## config.mk

```make
export PLATFORM = asap7
export DESIGN_NAME = defuzz_div
export DESIGN_NICKNAME = d
export VERILOG_FILES = /design/src/rtl/defuzz_div.sv
export SDC_FILE = /design/constraint.sdc
export NUM_CORES = 1
export LEC_CHECK = 0
export BUFFER_PORTS_ARGS = -buffer_cell BUFx2_ASAP7_75t_R
export CORE_ASPECT_RATIO = 1.4
export CORE_MARGIN = 1.5
export CORE_UTILIZATION = 45
export CORNER = BC
export CTS_BUF_LIST = BUFx8_ASAP7_75t_R
export DETAILED_ROUTE_END_ITERATION = 8
export GPL_TIMING_DRIVEN = 0
export PLACE_DENSITY = 0.63
export SLEW_MARGIN = 20
export SYNTH_ARGS = -nofsm -noshare
export SYNTH_HDL_FRONTEND = slang
export SYNTH_SLANG_ARGS = --single-unit
```

## constraint.sdc

```tcl
# times in ps, capacitances in fF
create_clock -name clk -period 330 [get_ports clk]
set_clock_uncertainty 5 [all_clocks]
set_input_delay 0 -clock clk [delete_from_list [all_inputs] [get_ports clk]]
set_output_delay 0 -clock clk [all_outputs]
set_load 2 [all_outputs]
```

## src/rtl/defuzz_div.sv

```systemverilog
// Centroid divider: y = s_wg / s_w as unsigned Q1.15, radix-2 restoring, one quotient bit per cycle.
// Latency DW+1 edges from accept to first out_valid sample (2 for s_w == 0); result held under out_ready backpressure.
module defuzz_div #(
  parameter int W    = 16,
  parameter int FRAC = 15
) (
  input  logic         clk,
  input  logic         rst_n,
  input  logic         in_valid,
  output logic         in_ready,
  input  logic [W-1:0] s_w,
  input  logic [W-1:0] s_wg,
  output logic         out_valid,
  input  logic         out_ready,
  output logic [W-1:0] y,
  output logic         div0,
  output logic         sat
);

  localparam int DW = W + FRAC;
  localparam int CW = $clog2(DW + 1);
  localparam logic [DW-1:0] ONE_Q = DW'(1) << FRAC;
  localparam logic [W-1:0]  ONE_Y = ONE_Q[W-1:0];

  typedef enum logic [1:0] {IDLE, DIV, DONE} state_t;

  state_t        state, state_nxt;
  logic [W-1:0]  divisor;
  logic [DW-1:0] dividend;
  logic [DW-1:0] quo;
  logic [W:0]    rem;
  logic [CW-1:0] count;

  logic [W:0]    rem_sh;
  logic [W:0]    rem_nxt;
  logic          q_bit;
  logic [DW-1:0] quo_nxt;
  logic          last_step;

  // rem < divisor always holds between steps, so dropping rem[W] on the shift loses nothing
  always_comb begin
    rem_sh    = {rem[W-1:0], dividend[DW-1]};
    q_bit     = (rem_sh >= {1'b0, divisor});
    rem_nxt   = q_bit ? (rem_sh - {1'b0, divisor}) : rem_sh;
    quo_nxt   = {quo[DW-2:0], q_bit};
    last_step = (count == CW'(1));
  end

  always_ff @(posedge clk or negedge rst_n) begin
    if (!rst_n) begin
      state <= IDLE;
    end else begin
      state <= state_nxt;
    end
  end

  always_comb begin
    state_nxt = state;
    in_ready  = 1'b0;
    out_valid = 1'b0;
    case (state)
      IDLE: begin
        in_ready = 1'b1;
        if (in_valid) state_nxt = DIV;
      end
      DIV: begin
        if ((divisor == '0) || last_step) state_nxt = DONE;
      end
      DONE: begin
        out_valid = 1'b1;
        if (out_ready) state_nxt = IDLE;
      end
      default: state_nxt = IDLE;
    endcase
  end

  always_ff @(posedge clk or negedge rst_n) begin
    if (!rst_n) begin
      divisor  <= '0;
      dividend <= '0;
      quo      <= '0;
      rem      <= '0;
      count    <= '0;
      y        <= '0;
      div0     <= 1'b0;
      sat      <= 1'b0;
    end else begin
      case (state)
        IDLE: begin
          if (in_valid) begin
            divisor  <= s_w;
            dividend <= {s_wg, {FRAC{1'b0}}};
            quo      <= '0;
            rem      <= '0;
            count    <= CW'(DW);
          end
        end
        DIV: begin
          if (divisor == '0) begin
            y    <= '0;
            div0 <= 1'b1;
            sat  <= 1'b0;
          end else begin
            rem      <= rem_nxt;
            dividend <= dividend << 1;
            quo      <= quo_nxt;
            count    <= count - CW'(1);
            // Final bit: clamp anything above 1.0 (upstream wrap or gains over 100 %)
            if (last_step) begin
              div0 <= 1'b0;
              if (quo_nxt > ONE_Q) begin
                y   <= ONE_Y;
                sat <= 1'b1;
              end else begin
                y   <= quo_nxt[W-1:0];
                sat <= 1'b0;
              end
            end
          end
        end
        default: ;
      endcase
    end
  end

endmodule
```

## asap7_excerpts/config.mk

```make
# Excerpt of asap7/config.mk
# The design's config.mk overrides what is set with ?=.
export DONT_USE_CELLS          = *x1p*_ASAP7* *xp*_ASAP7*
export DONT_USE_CELLS          += SDF* ICG*
export PLACE_DENSITY ?= 0.60
export MIN_ROUTING_LAYER       ?= M2
export MIN_CLK_ROUTING_LAYER   ?= M4
export MAX_ROUTING_LAYER       ?= M7
```

## asap7_excerpts/tech.lef

```lef
# Excerpt of asap7/lef/asap7_tech_1x_201209.lef
LAYER M2
  TYPE ROUTING ;
  DIRECTION HORIZONTAL ;
  WIDTH 0.018 ;
  PITCH 0.045 0.036 ;
END M2
LAYER M3
  TYPE ROUTING ;
  DIRECTION VERTICAL ;
  PITCH 0.036 ;
  WIDTH 0.018 ;
END M3
LAYER M4
  TYPE ROUTING ;
  DIRECTION HORIZONTAL ;
  PITCH 0.048 ;
  WIDTH 0.024 ;
END M4
LAYER M5
  TYPE ROUTING ;
  DIRECTION VERTICAL ;
  PITCH 0.048 ;
  WIDTH 0.024 ;
END M5
LAYER M6
  TYPE ROUTING ;
  DIRECTION HORIZONTAL ;
  PITCH 0.064 ;
  WIDTH 0.032 ;
END M6
LAYER M7
  TYPE ROUTING ;
  DIRECTION VERTICAL ;
  PITCH 0.064 ;
  WIDTH 0.032 ;
  TYPE ROUTING ;
  DIRECTION VERTICAL ;
END M7
# Excerpt of asap7/lef/asap7sc7p5t_28_R_1x_220121a.lef
SITE asap7sc7p5t
  CLASS CORE ;
  SIZE 0.054 BY 0.270 ;
END asap7sc7p5t
```

## asap7_excerpts/setRC.tcl

```tcl
# Excerpt of asap7/setRC.tcl
# kohm/um and fF/um, for estimates until the routed wires are extracted.
set_layer_rc -layer M2 -resistance 4.62311E-02 -capacitance 1.84542E-01
set_layer_rc -layer M3 -resistance 3.63251E-02 -capacitance 1.53955E-01
set_layer_rc -layer M4 -resistance 2.03083E-02 -capacitance 1.89434E-01
set_layer_rc -layer M5 -resistance 1.93005E-02 -capacitance 1.71593E-01
set_layer_rc -layer M6 -resistance 1.18619E-02 -capacitance 1.76146E-01
set_layer_rc -layer M7 -resistance 1.25311E-02 -capacitance 1.47030E-01
set_wire_rc -signal -resistance 3.23151E-02 -capacitance 1.73323E-01
set_wire_rc -clock -resistance 5.13971E-02 -capacitance 1.44549E-01
```

## asap7_excerpts/cells.lib

```liberty
/* Excerpt of the cell library that the flow read, with its values unchanged. It holds, for a
   selection of cell families, the type with the most total area after synthesis (run 1). Some cells
   of the worst setup path after synthesis (run 1) are included. Some of that path's arcs have their
   delay table, with only the index points near the path's slews and loads. Of an arc's conditions,
   only those that set its delay on the path are kept. Units and nominal conditions, the same in
   each file, are given once. Everything else is left out. */
/* asap7/lib/NLDM/asap7sc7p5t_AO_RVT_FF_nldm_211120.lib.gz */
library (asap7sc7p5t_AO_RVT_FF_nldm_211120) {
  delay_model : table_lookup;
  capacitive_load_unit (1,ff);
  leakage_power_unit : "1pW";
  time_unit : "1ps";
  voltage_unit : "1V";
  nom_temperature : 0;
  nom_voltage : 0.77;
  operating_conditions (PVT_0P77V_0C) {
    process : 1;
    temperature : 0;
    voltage : 0.77;
  }
  lu_table_template (delay_template_7x7_x1) {
    variable_1 : input_net_transition;
    variable_2 : total_output_net_capacitance;
  }
  cell (AO21x1_ASAP7_75t_R) {
    area : 0.08748;
    leakage_power () {
      value : 82.0151;
    }
    pin (Y) {
      direction : output;
      function : "(A1 * A2) + (B)";
    }
    pin (A1) {
      direction : input;
      capacitance : 0.620008;
    }
    pin (A2) {
      direction : input;
      capacitance : 0.634173;
    }
    pin (B) {
      direction : input;
      capacitance : 0.634463;
    }
  }
  cell (AO32x1_ASAP7_75t_R) {
    area : 0.11664;
    pin (Y) {
      direction : output;
      function : "(A1 * A2 * A3) + (B1 * B2)";
      timing () {
        related_pin : "A2";
        timing_sense : positive_unate;
        timing_type : combinational;
        when : "(A1 * A3 * B1 * !B2)";
        cell_fall (delay_template_7x7_x1) {
          index_1 ("5, 10, 20");
          index_2 ("0.72, 1.44");
          values ( \
            "20.2424, 22.6815", \
            "21.3967, 23.839", \
            "23.6934, 26.1286" \
          );
        }
      }
    }
    pin (A1) {
      direction : input;
      capacitance : 0.555933;
    }
    pin (A2) {
      direction : input;
      capacitance : 0.469737;
    }
    pin (A3) {
      direction : input;
      capacitance : 0.517448;
    }
    pin (B1) {
      direction : input;
      capacitance : 0.485909;
    }
    pin (B2) {
      direction : input;
      capacitance : 0.443089;
    }
  }
}
/* asap7/lib/NLDM/asap7sc7p5t_INVBUF_RVT_FF_nldm_220122.lib.gz */
library (asap7sc7p5t_INVBUF_RVT_FF_nldm_211120) {
  lu_table_template (delay_template_7x7_x1) {
    variable_1 : input_net_transition;
    variable_2 : total_output_net_capacitance;
  }
  cell (INVx1_ASAP7_75t_R) {
    area : 0.04374;
    pin (Y) {
      direction : output;
      function : "!A";
      timing () {
        related_pin : "A";
        timing_sense : negative_unate;
        timing_type : combinational;
        cell_rise (delay_template_7x7_x1) {
          index_1 ("20, 40");
          index_2 ("1.44, 2.88");
          values ( \
            "11.5546, 16.0743", \
            "15.3862, 21.4407" \
          );
        }
      }
    }
    pin (A) {
      direction : input;
      capacitance : 0.683716;
    }
  }
}
/* asap7/lib/NLDM/asap7sc7p5t_OA_RVT_FF_nldm_211120.lib.gz */
library (asap7sc7p5t_OA_RVT_FF_nldm_211120) {
  lu_table_template (delay_template_7x7_x1) {
    variable_1 : input_net_transition;
    variable_2 : total_output_net_capacitance;
  }
  cell (OA211x2_ASAP7_75t_R) {
    area : 0.11664;
    pin (Y) {
      direction : output;
      function : "(A1 * B * C) + (A2 * B * C)";
      timing () {
        related_pin : "C";
        timing_sense : positive_unate;
        timing_type : combinational;
        when : "(A1 * A2 * B)";
        cell_fall (delay_template_7x7_x1) {
          index_1 ("5, 10");
          index_2 ("1.44, 2.88");
          values ( \
            "27.1437, 30.0481", \
            "28.6706, 31.5883" \
          );
        }
      }
    }
    pin (A1) {
      direction : input;
      capacitance : 0.541166;
    }
    pin (A2) {
      direction : input;
      capacitance : 0.570419;
    }
    pin (B) {
      direction : input;
      capacitance : 0.437017;
    }
    pin (C) {
      direction : input;
      capacitance : 0.447261;
    }
  }
  cell (OAI21x1_ASAP7_75t_R) {
    area : 0.11664;
    leakage_power () {
      value : 91.5746;
    }
    pin (Y) {
      direction : output;
      function : "(!A1 * !A2) + (!B)";
    }
    pin (A1) {
      direction : input;
      capacitance : 1.23921;
    }
    pin (A2) {
      direction : input;
      capacitance : 1.07892;
    }
    pin (B) {
      direction : input;
      capacitance : 1.37889;
    }
  }
}
/* asap7/lib/NLDM/asap7sc7p5t_SIMPLE_RVT_FF_nldm_211120.lib.gz */
library (asap7sc7p5t_SIMPLE_RVT_FF_nldm_250407) {
  lu_table_template (delay_template_7x7) {
    variable_1 : input_net_transition;
    variable_2 : total_output_net_capacitance;
  }
  cell (AND2x2_ASAP7_75t_R) {
    area : 0.08748;
    pin (Y) {
      direction : output;
      function : "(A * B)";
      timing () {
        related_pin : "A";
        timing_sense : positive_unate;
        timing_type : combinational;
        cell_fall (delay_template_7x7) {
          index_1 ("10, 20");
          index_2 ("1.44, 2.88, 5.76");
          values ( \
            "16.4898, 18.7461, 22.5859", \
            "19.8157, 22.0731, 25.917" \
          );
        }
      }
    }
    pin (A) {
      direction : input;
      capacitance : 0.565527;
    }
    pin (B) {
      direction : input;
      capacitance : 0.577011;
    }
  }
  cell (FAx1_ASAP7_75t_R) {
    area : 0.20412;
    pin (CON) {
      direction : output;
      function : "(!A * !B) + (!A * !CI) + (!B * !CI)";
      timing () {
        related_pin : "CI";
        timing_sense : negative_unate;
        timing_type : combinational;
        when : "(A * !B)";
        cell_fall (delay_template_7x7) {
          index_1 ("5, 10, 20");
          index_2 ("0.72, 1.44, 2.88");
          values ( \
            "10.9892, 14.0294, 19.9788", \
            "12.4386, 15.5025, 21.48", \
            "15.3452, 18.5059, 24.4997" \
          );
        }
      }
    }
    pin (SN) {
      direction : output;
      function : "(A * B * !CI) + (A * !B * CI) + (!A * B * CI) + (!A * !B * !CI)";
    }
    pin (A) {
      direction : input;
      capacitance : 2.04328;
    }
    pin (B) {
      direction : input;
      capacitance : 2.24198;
    }
    pin (CI) {
      direction : input;
      capacitance : 1.65129;
    }
  }
  cell (XNOR2x1_ASAP7_75t_R) {
    area : 0.17496;
    pin (Y) {
      direction : output;
      function : "(A * B) + (!A * !B)";
      timing () {
        related_pin : "B";
        timing_sense : positive_unate;
        timing_type : combinational;
        when : "A";
        cell_fall (delay_template_7x7) {
          index_1 ("5, 10, 20");
          index_2 ("0.72, 1.44, 2.88, 5.76");
          values ( \
            "12.7984, 14.541, 17.7088, 23.6464", \
            "14.4769, 16.2106, 19.374, 25.3237", \
            "17.4439, 19.1772, 22.3421, 28.3124" \
          );
        }
      }
    }
    pin (A) {
      direction : input;
      capacitance : 1.68122;
    }
    pin (B) {
      direction : input;
      capacitance : 1.69924;
    }
  }
}
/* asap7/lib/NLDM/asap7sc7p5t_SEQ_RVT_FF_nldm_220123.lib */
library (asap7sc7p5t_SEQ_RVT_FF_nldm_220123) {
  lu_table_template (delay_template_7x7) {
    variable_1 : input_net_transition;
    variable_2 : total_output_net_capacitance;
  }
  cell (DFFASRHQNx1_ASAP7_75t_R) {
    area : 0.37908;
    leakage_power () {
      value : 190.671;
    }
    pin (QN) {
      direction : output;
      function : "IQN";
      timing () {
        related_pin : "CLK";
        timing_sense : non_unate;
        timing_type : rising_edge;
        cell_fall (delay_template_7x7) {
          index_1 ("5, 10, 20");
          index_2 ("2.88, 5.76, 11.52");
          values ( \
            "46.7566, 56.3899, 71.9257", \
            "48.2945, 57.9249, 73.4601", \
            "51.0991, 60.73, 76.2625" \
          );
        }
      }
    }
    pin (CLK) {
      direction : input;
      capacitance : 0.503152;
    }
    pin (D) {
      direction : input;
      capacitance : 0.623429;
    }
    pin (RESETN) {
      direction : input;
      capacitance : 0.802909;
    }
    pin (SETN) {
      direction : input;
      capacitance : 1.16446;
    }
    ff (IQN,IQNN) {
      clear : "!SETN";
      clocked_on : "CLK";
      next_state : "!D";
      preset : "!RESETN";
    }
  }
}
```

# Cells and area after synthesis (run 1), for the excerpt's cell types
# synth_cell_usage
lib_cell	count	total_area_um2
DFFASRHQNx1	103	39.045
OAI21x1	37	4.316
AO21x1	39	3.412
AO32x1	22	2.566
AND2x2	28	2.449
OA211x2	21	2.449
INVx1	48	2.100
XNOR2x1	2	0.350
FAx1	1	0.204
other types (29)	245	27.104
all cells	546	83.995

# Slew, load and delay along the worst setup path after synthesis (run 1)
# Ideal clock, no wire load.
# synth_path_start
path_type	reg2reg
launch_clk_at_ps	0.0
# synth_path_arcs
lib_cell	pins	edges	input_slew_ps	output_load_fF	cell_delay_ps	out_arrival_ps
DFFASRHQNx1	CLK->QN	rise->fall	0.0	3.22	46.4	46.4
INVx1	A->Y	fall->rise	28.4	2.38	16.6	62.9
AND2x2	A->Y	rise->rise	20.9	1.65	17.9	80.8
FAx1	CI->CON	rise->fall	9.9	1.71	16.6	97.4
AO21x1	B->Y	fall->fall	30.4	1.15	21.2	118.6
AO32x1	A3->Y	fall->fall	9.8	1.12	24.3	142.9
AND2x2	A->Y	fall->fall	10.7	2.40	18.2	161.1
AO221x1	A1->Y	fall->fall	9.6	0.44	20.3	181.5
OA211x2	C->Y	fall->fall	7.4	1.70	28.4	209.9
XNOR2x1	B->Y	fall->fall	11.9	1.73	17.4	227.3
OR3x1	C->Y	fall->fall	16.4	0.47	20.8	248.1
AO32x1	A2->Y	fall->fall	7.8	0.62	20.5	268.6
# synth_capture
t_arrival_ps	268.6
required_ps	319.3
setup_slack_ps	50.6

==> impl_results.md, run 1 <==
- Status: completed
- I/O pin count: 56
- Relative slew margins: 75.4%
- Post-synthesis sequential area ratio: 46.5%
- Final-report hold violation count: 0
- Total Power: 3.16 mW
- Synth warn: 1
- Pins over their slew limit: 0
- Die area: roughly 280 um^2
- Core ar.: roughly 180 um^2
- Non-filler cells, final: 934
- Initial core utilization: 45.8%
- Port bufs: 55
- Remaining DRCs: 0
- Largest area contributor in the netlist: DFFASRHQNx1
- Place WS: 34.1 ps
- TritonCTS Buffers: 9
- Gr ovfl total: 0
- Worst Setup Start Kind: flop
- Routed WL per cell: 2.00 um
- Worst skew pair latency: 43 ps
- Peak VDD IR: 6.65 mV
- Initial DRC count: slightly below 200
- Top Layer Used: M5
- Std-Cell Rows: between 50 and 60
- NumNets Final: 848
- Critical path capture point type: flop
- Multi-input combinational cell area: 40.0 um^2
- Final Core Density: a little under 60%
- GRT Total Usage: 8.22%
- Cell Area, Placed: 96.6 um^2
- First-pass detailed-route iteration total: 4
- Clock slew at reported path FFs: 15 ps
- WL M4: slightly above 100 um
- Share of the synthesized area in the top cell type: 46.5%
- M3 wire len: 1.04 mm
- First-pass GRT wire length: 2.99 mm
- Fill cells: just over 1000
- Post-synthesis cell area: 84.0 um^2
- Total wire length: 1.86 mm
- FF+latch area: 39.0 um^2
- Wl on M2: approximately 640 um
- Unique masters post-synth: 38
- Leak: 51.6 nW
- Die W: roughly 15 um
- Fmax: 3.31 GHz
- Max-cap violations: 0
- Worst Path Arrival: 335 ps
- H-tree depth: 3
- CP required: 363 ps
- Area Overhead vs Synth: 26.2%
- Final instance area: between 100 and 150 um^2
- Power Density: between 20000 and 30000 nW/um^2
- Avg Inst Size Synth: 0.154 um^2
- Die Ht: ~19 um
- Tmin final: 302 ps
- Setup TNS: 0 ps
- Clk root buf: BUFx8
- Largest net degree at the start of global routing: 50
- Worst-path maximum fanout: 4
- Min setup slack post-route: ~28 ps
- Slew at the pin closest to its max-slew limit: 78.7 ps
- Hold_ws: 1.22 ps
- HPWL after DPL: 1.33 mm
- Antenna cells: 0
- GP Congestion: roughly 0.54
- Clock buffer depth: 2
- Vias: 6327
- Drt via density: 6.77
- Gate Count Post-Synth: 546
- Worst hold path type: input pin to flop
- Clk sink count: roughly 100
- Synth area leaders: DFFASRHQNx1 (46%), OAI21x1 (5.1%), AO21x1 (4.1%), NAND2x1 (3.7%), OR3x1 (3.6%)
- CTS tree: built
- Final setup fails: 0
- Crit share post-route: 91.4%
- Routed Antenna Nets: 0
- Critical path type: flop to flop
- Post-synthesis register bit count: approximately 100
- Dpl cells: just over 800
- Vias in the first global route: 6157
- RSZ-0062 raised after global routing: false
- Share of post-route cells with drive strength above 1: 36.3%
## synthesized netlist by cell type
cell,count
AND5x1,8
OR3x1,35
INVx1,48
XOR2x2,7
OR2x2,3
INVx2,2
AO22x1,3
OAI21x1,37
AO32x1,22
OA211x2,21
NAND2x1,36
AOI21x1,21
FAx1,1
BUFx12f,1
OA21x2,3
BUFx6f,1
NAND3x2,1
XNOR2x1,2
BUFx2,28
AO221x1,5
MAJx2,9
AND5x2,1
DFFASRHQNx1,103
AND4x1,8
OAI22x1,16
OA31x2,1
AO21x1,39
BUFx3,3
AND3x1,7
AOI22x1,1
NOR2x1,12
AND2x2,28
AND2x4,1
AO21x2,2
TIEHIx1,1
XNOR2x2,17
OR4x1,2
NAND3x1,10
## sequential cells by signal, indices dropped and copies added, names as in the netlist
signal,cells
y,16
sat,1
divisor,16
dividend,16
state,2
rem,16
quo,30
div0,1
count,5
## layout by cell type (no fill, tap or decap), types with 8 or more instances in the layout
cell type,count
BUFx2,177
DFFASRHQNx1,103
TIEHIx1,103
INVx1,49
AO21x1,39
OAI21x1,37
NAND2x1,36
OR3x1,35
AND2x2,28
AO32x1,22
AOI21x1,21
OA211x2,21
XNOR2x2,17
OAI22x1,16
NOR2x1,12
NAND3x1,10
BUFx8,10
MAJx2,9
AND4x1,8
AND5x1,8
## layout make-up
cell class | instances | share of cell area, %
Clock inverter | 6 | 0.688
Buffer | 33 | 2.56
Timing Repair Buffer | 152 | 10.9
Clock buffer | 10 | 1.65
Sequential cell | 103 | 36.8
Inverter | 50 | 2.09
Tie cell | 103 | 4.25
Multi-Input combinational cell | 359 | 37.7
Tap cell | 118 | 3.25
## critical path: stages, from the launching register on
cell	delay [ps]
DFFASRHQNx1	53
INVx1	20
AND2x2	19
FAx1	19
AO21x1	22
AO32x1	26
AND2x2	20
AO221x1	22
OA211x2	29
XNOR2x1	18
OR3x1	22
AO32x1	21
## repair_timing
| item | in CTS | in global routing |
|---|---|---|
| hold buffers | 95 | 0 |
| gates resized for setup | 0 | 0 |
| setup buffers | 0 | 0 |
| hold endpoints to repair | 88 | 0 |
## layer usage
layer	vias up	track usage, %
M4	54	1.59
M7	-	0
M3	294	19.0
M1	2354	-
M2	3625	16.3
M5	0	2.71
M6	0	0
## where the power goes
| part | internal (mW) | switching [mW] | total [mW] |
|---|---|---|---|
| combinational | 0.957 | 0.916 | 1.87 |
| sequential | 0.743 | 0.223 | 0.966 |
| clock | 0.149 | 0.174 | 0.324 |
| total | 1.85 | 1.31 | 3.16 |
## path summary, 6_finish.rpt
path	startpoint	end	slack [ps]	cells after the start
hold / removal	s_w[0]	divisor[0]	1	5
hold reg to reg	dividend[26]	dividend[26]	33	1
setup reg to reg	divisor[0]	rem[14]	28	11
max in group asynchronous	rst_n	quo[8]	219	8
min in group asynchronous	rst_n	dividend[19]	8	6
setup / recovery	divisor[0]	rem[14]	28	11
## logic make-up (layout without fill, tap and decap cells)
| group | Yosys count | after routing | share of synthesized area, % |
|---|---|---|---|
| other | 1 | 103 | 0.0521 |
| and+or+nand+nor | 152 | 152 | 17.7 |
| adders and majority gates | 10 | 10 | 1.65 |
| AOI/OAI and AO/OA | 171 | 171 | 23.2 |
| DFF | 103 | 103 | 46.5 |
| buffers and inverters | 83 | 251 | 5.87 |
| xor gates and xnor gates | 26 | 26 | 5.00 |
Power figures use the tool's default switching activity.
==> run 2: changes to the inputs <==
--- a/config.mk
+++ b/config.mk
@@ -13,6 +13,7 @@
 export CTS_BUF_LIST = BUFx8_ASAP7_75t_R
 export DETAILED_ROUTE_END_ITERATION = 8
 export GPL_TIMING_DRIVEN = 0
+export HOLD_SLACK_MARGIN = 12.0
 export PLACE_DENSITY = 0.63
 export SLEW_MARGIN = 20
 export SYNTH_ARGS = -nofsm -noshare
==> impl_results.md, run 2 (synthesized netlist as in run 1, its figures left out) <==
- Non-filler cells, final: 972
- Slowest CP cell: DFFASRHQNx1
- M3 Resource Use GR: between 10% and 20%
- Critical path capture point type: flop
- Total wire length: 1.90 mm
- Total Power: 3.21 mW
- WL M4: 104 um
- Dpl cells: 823
- Routed Antenna Nets: 0
- Worst Path Arrival: 335 ps
- Peak VDD IR: about 6.7 mV
- Remaining DRCs: 0
- Grt M4 use: 1.63%
- NumNets Final: between 800 and 900
- Tmin final: 302 ps
- Antenna cells: 0
- Final-report hold violation count: 0
- Initial DRC count: 195
- GP Congestion: about 0.54
- CTS tree: built
- Clk sink count: between 100 and 150
- Die W: around 15 um
- Gr ovfl total: 0
- Crit share post-route: 91.6%
- Worst hold path type: input pin to flop
- Clk root buf: BUFx8
- CP top delay family: compound AO/OA/AOI/OAI gates
- M3 wire len: 1.07 mm
- Max reg flops: 30
- First-pass GRT wire length: 3.05 mm
- Relative slew margins: 74.3%
- GRT Total Usage: 8.38%
- Setup TNS: 0 ps
- Core ar.: 183 um^2
- M2 GRT Util: 16.5%
- Resized cells post-CTS: 0
- HPWL after DPL: 1.33 mm
- Leak: 54.1 nW
- Worst-path maximum fanout: 4
- Slew at the pin closest to its max-slew limit: 82.2 ps
- H-tree depth: 3
- Vias in the first global route: 6314
- Cell Chain, Critical Path: INVx1, AND2x2, FAx1, AO21x1, AO32x1, AND2x2, AO221x1, OA211x2, XNOR2x1, OR3x1, AO32x1
- Die area: around 280 um^2
- Wl on M2: 649 um
- I/O pin count: 56
- CP required: 363 ps
- Std-Cell Rows: about 60
- Clock slew at reported path FFs: approximately 17 ps
- Vias: 6537
- Routed WL per cell: 1.95 um
- Hold_ws: around 13 ps
- Status: completed
- Pins over their slew limit: 0
- CP bufs+invs: 1
- Die Ht: 19.2 um
- Drt via density: roughly 6.7
- Fmax: around 3.3 GHz
- Power Density: 29500 nW/um^2
- Largest Register: quo
- Final setup fails: 0
- Commonest non-fill, non-tap cells in the layout: BUFx2 (215), DFFASRHQNx1 (103), TIEHIx1 (103)
- RSZ-0062 raised after global routing: false
- First-pass detailed-route iteration total: 4
- Area Overhead vs Synth: 29.5%
- Initial core utilization: between 40% and 50%
- Worst Setup Start Kind: flop
- Clock buffer depth: 2
- Max-cap violations: 0
- TritonCTS Buffers: 9
- Share of post-route cells with drive strength above 1: just under 40%
- Largest net degree at the start of global routing: 50
- Critical path type: flop to flop
- Max incr delay on CP: 53 ps
- Port bufs: 55
- Global routing's busiest layer: M3
- Commonest non-fill, non-tap cell in the layout: BUFx2
- Worst skew pair latency: between 40 and 50 ps
==> run 2: cell types whose count changed in the layout (fill, tap and decap cells not counted), sizes merged <==
| cell | previous run | this run |
|---|---|---|
| BUF | 195 | 233 |
==> run 2: area by class of cell <==
cell class | count | area [um^2]
Fill cell | 995 | 74.5
Buffer | 33 | 2.71
Sequential cell | 103 | 39.0
Clock inverter | 6 | 0.729
Inverter | 50 | 2.22
Multi-Input combinational cell | 359 | 40.0
Timing Repair Buffer | 190 | 14.4
Clock buffer | 10 | 1.75
Tie cell | 103 | 4.51
Tap cell | 118 | 3.44
==> run 2: per-stage QoR <==
step | instance area (um^2) | worst slack [ps] | util [%]
after detailed placement | 96.6 | 34.1 | 52.7
after global placement | 95.9 | 35.9 | 52.3
after CTS | 109 | 30.2 | 59.3
after global routing | 109 | 23.4 | 59.3
final | 109 | 27.7 | 59.3
after floorplan | 88.5 | 50.6 | -
==> run 2: power by group <==
group	switching (mW)	internal [mW]	leakage (nW)
clock network	0.175	0.149	1.91
registers	0.223	0.743	11.6
logic	0.927	0.988	40.5
total	1.33	1.88	54.1
==> run 2: worst paths after layout <==
kind / startpoint / end / slack (ps) / depth (start not counted)
worst min-delay path: s_wg[0] / dividend[15] / 13 / 6
worst max register to register: divisor[0] / rem[14] / 28 / 11
min in group asynchronous: rst_n / divisor[13] / 19 / 7
max in group asynchronous: rst_n / quo[8] / 233 / 8
worst min register to register: dividend[26] / dividend[26] / 34 / 1
worst max-delay path: divisor[0] / rem[14] / 28 / 11
==> run 2: per-layer routing <==
layer	part of all wire, %	vias up
M1	-	2430
M2	34	3754
M3	56	288
M4	5.5	63
M5	4.1	2
M6	0	0
M7	0	-
==> run 2: worst min-delay path, stage by stage <==
cell,delay [ps]
BUFx2,11
BUFx2,12
BUFx2,12
BUFx2,12
AO32x1,15
BUFx2,12
==> run 2: what timing repair did <==
item,CTS,global route
hold buffers,133,0
setup endpoints to repair,0,0
setup buffers,0,0
hold endpoints to repair,142,0
==> run 3: changes to the inputs <==
--- a/config.mk
+++ b/config.mk
@@ -8,13 +8,14 @@
 export BUFFER_PORTS_ARGS = -buffer_cell BUFx2_ASAP7_75t_R
 export CORE_ASPECT_RATIO = 1.4
 export CORE_MARGIN = 1.5
-export CORE_UTILIZATION = 45
+export CORE_UTILIZATION = 40
 export CORNER = BC
 export CTS_BUF_LIST = BUFx8_ASAP7_75t_R
 export DETAILED_ROUTE_END_ITERATION = 8
 export GPL_TIMING_DRIVEN = 0
 export HOLD_SLACK_MARGIN = 12.0
-export PLACE_DENSITY = 0.63
+export PLACE_DENSITY = 0.57
+export SKIP_CTS_REPAIR_TIMING = 1
 export SLEW_MARGIN = 20
 export SYNTH_ARGS = -nofsm -noshare
 export SYNTH_HDL_FRONTEND = slang
==> impl_results.md, run 3 (synthesized netlist as in run 1, its figures left out) <==
- Clk sink count: 103
- Vias: 6536
- Slew at the pin closest to its max-slew limit: between 90 and 100 ps
- Routed Antenna Nets: 0
- Setup TNS: 0 ps
- Core ar.: 208 um^2
- R2r setup slk: 28 ps
- Final-report hold violation count: 0
- First-pass GRT wire length: 2.92 mm
- I/O pin count: 56
- Die area: roughly 310 um^2
- Total wire length: 1.96 mm
- Power Density: 29500 nW/um^2
- Tmin final: 302 ps
- GRT Total Usage: roughly 7.4%
- Status: completed
- Largest Register: quo
- NumNets Final: ~880
- Gr ovfl total: 0
- Clock slew at reported path FFs: 16 ps
- Fmax: between 3 and 4 GHz
- Critical path capture point type: flop
- Peak VDD IR: 6.85 mV
- Initial DRC count: between 150 and 200
- Relative slew margins: 70.4%
- Vias in the first global route: 5598
- CTS tree: built
- Commonest non-fill, non-tap cell in the layout: BUFx2
- First-pass detailed-route iteration total: 4
- HPWL after DPL: 1.36 mm
- Antenna cells: 0
- Max reg flops: 30
- Die W: 15.2 um
- Port bufs: between 50 and 60
- Remaining DRCs: 0
- H-tree depth: 3
- RSZ-0062 raised after global routing: false
- GP Congestion: 0.545
- Max-cap violations: 0
- Largest net degree at the start of global routing: 45
- Clk root buf: BUFx8
- CP required: 363 ps
- Std-Cell Rows: 63
- Drt via density: 6.68
- Die Ht: 20.1 um
- Leak: approximately 54 nW
- Pins over their slew limit: 0
- Clock buffer depth: 2
- Worst Setup Start Kind: flop
- Worst skew pair latency: approximately 43 ps
- Area Overhead vs Synth: 29.5%
- Worst hold path type: input pin to flop
- TritonCTS Buffers: 9
- Share of post-route cells with drive strength above 1: 39.1%
- Final setup fails: 0
- Worst-path maximum fanout: 4
- Worst Path Arrival: 335 ps
- Initial core utilization: 40.5%
- Final Core Density: 52.4%
- Routed WL per cell: 2.00 um
- Crit share post-route: between 90 and 100%
- Reg2reg path depth: 11
- Commonest non-fill, non-tap cells in the layout: BUFx2 (213), DFFASRHQNx1 (103), TIEHIx1 (103)
- Critical path type: flop to flop
- Hold Path Cell Cnt: 6
==> run 3: cell types whose count changed in the layout (fill, tap and decap cells not counted), sizes merged <==
cell / before / now
INV: 55 / 56
BUF: 233 / 230
==> run 3: worst paths after layout <==
| path | start | to |
|---|---|---|
| min in group asynchronous | rst_n | divisor[12] |
| worst min-delay path | s_w[9] | divisor[9] |
| max in group asynchronous | rst_n | y[9] |
| worst max register to register | divisor[0] | rem[14] |
| worst min register to register | quo[24] | quo[25] |
| worst max-delay path | divisor[0] | rem[14] |
==> run 3: critical path, stage by stage, from the launching register on <==
cell and delay [ps]:
DFFASRHQNx1 53, INVx1 19, AND2x2 18, FAx1 18, AO21x1 23, AO32x1 26
AND2x2 20, AO221x1 21, OA211x2 29, XNOR2x1 18, OR3x1 22, AO32x1 21
==> run 3: per-stage QoR <==
step	area (um^2)	instances	hold slack, ps	setup slack [ps]	power [mW]
finish	109	978	12.3	28.2	3.21
global route	109	978	12.3	22.6	3.31
CTS	99.2	847	-43.2	30.7	3.11
detailed placement	96.8	831	3.28	34.1	2.79
global placement	96.1	829	9.81	35.9	2.77
floorplan	88.5	648	-21.9	50.6	2.57
==> run 3: where the power goes <==
| part | internal, mW | leakage, nW | switching (mW) |
|---|---|---|---|
| Sequential | 0.743 | 11.6 | 0.225 |
| Clock | 0.139 | 1.88 | 0.184 |
| Combinational | 0.988 | 40.4 | 0.928 |
| Total | 1.87 | 54.0 | 1.34 |
==> run 3: layer usage <==
layer	up-vias	share of wire [%]	routed length, um	global-route usage [%]
M2	3721	34	674	15.4
M7	-	0	0	0
M3	325	56	1100	16.6
M1	2426	-	-	-
M6	0	0	0	0
M4	64	5.6	110	1.18
M5	0	3.7	73	2.61
==> run 3: cell type report <==
type                            count  area [um^2]
Buffer                             33         2.71
Clock buffer                        9         1.57
Clock inverter                      7        0.875
Fill cell                        1095         98.8
Inverter                           50         2.22
Multi-Input combinational cell    359         40.0
Sequential cell                   103         39.0
Tap cell                          126         3.67
Tie cell                          103         4.51
Timing Repair Buffer              188         14.2
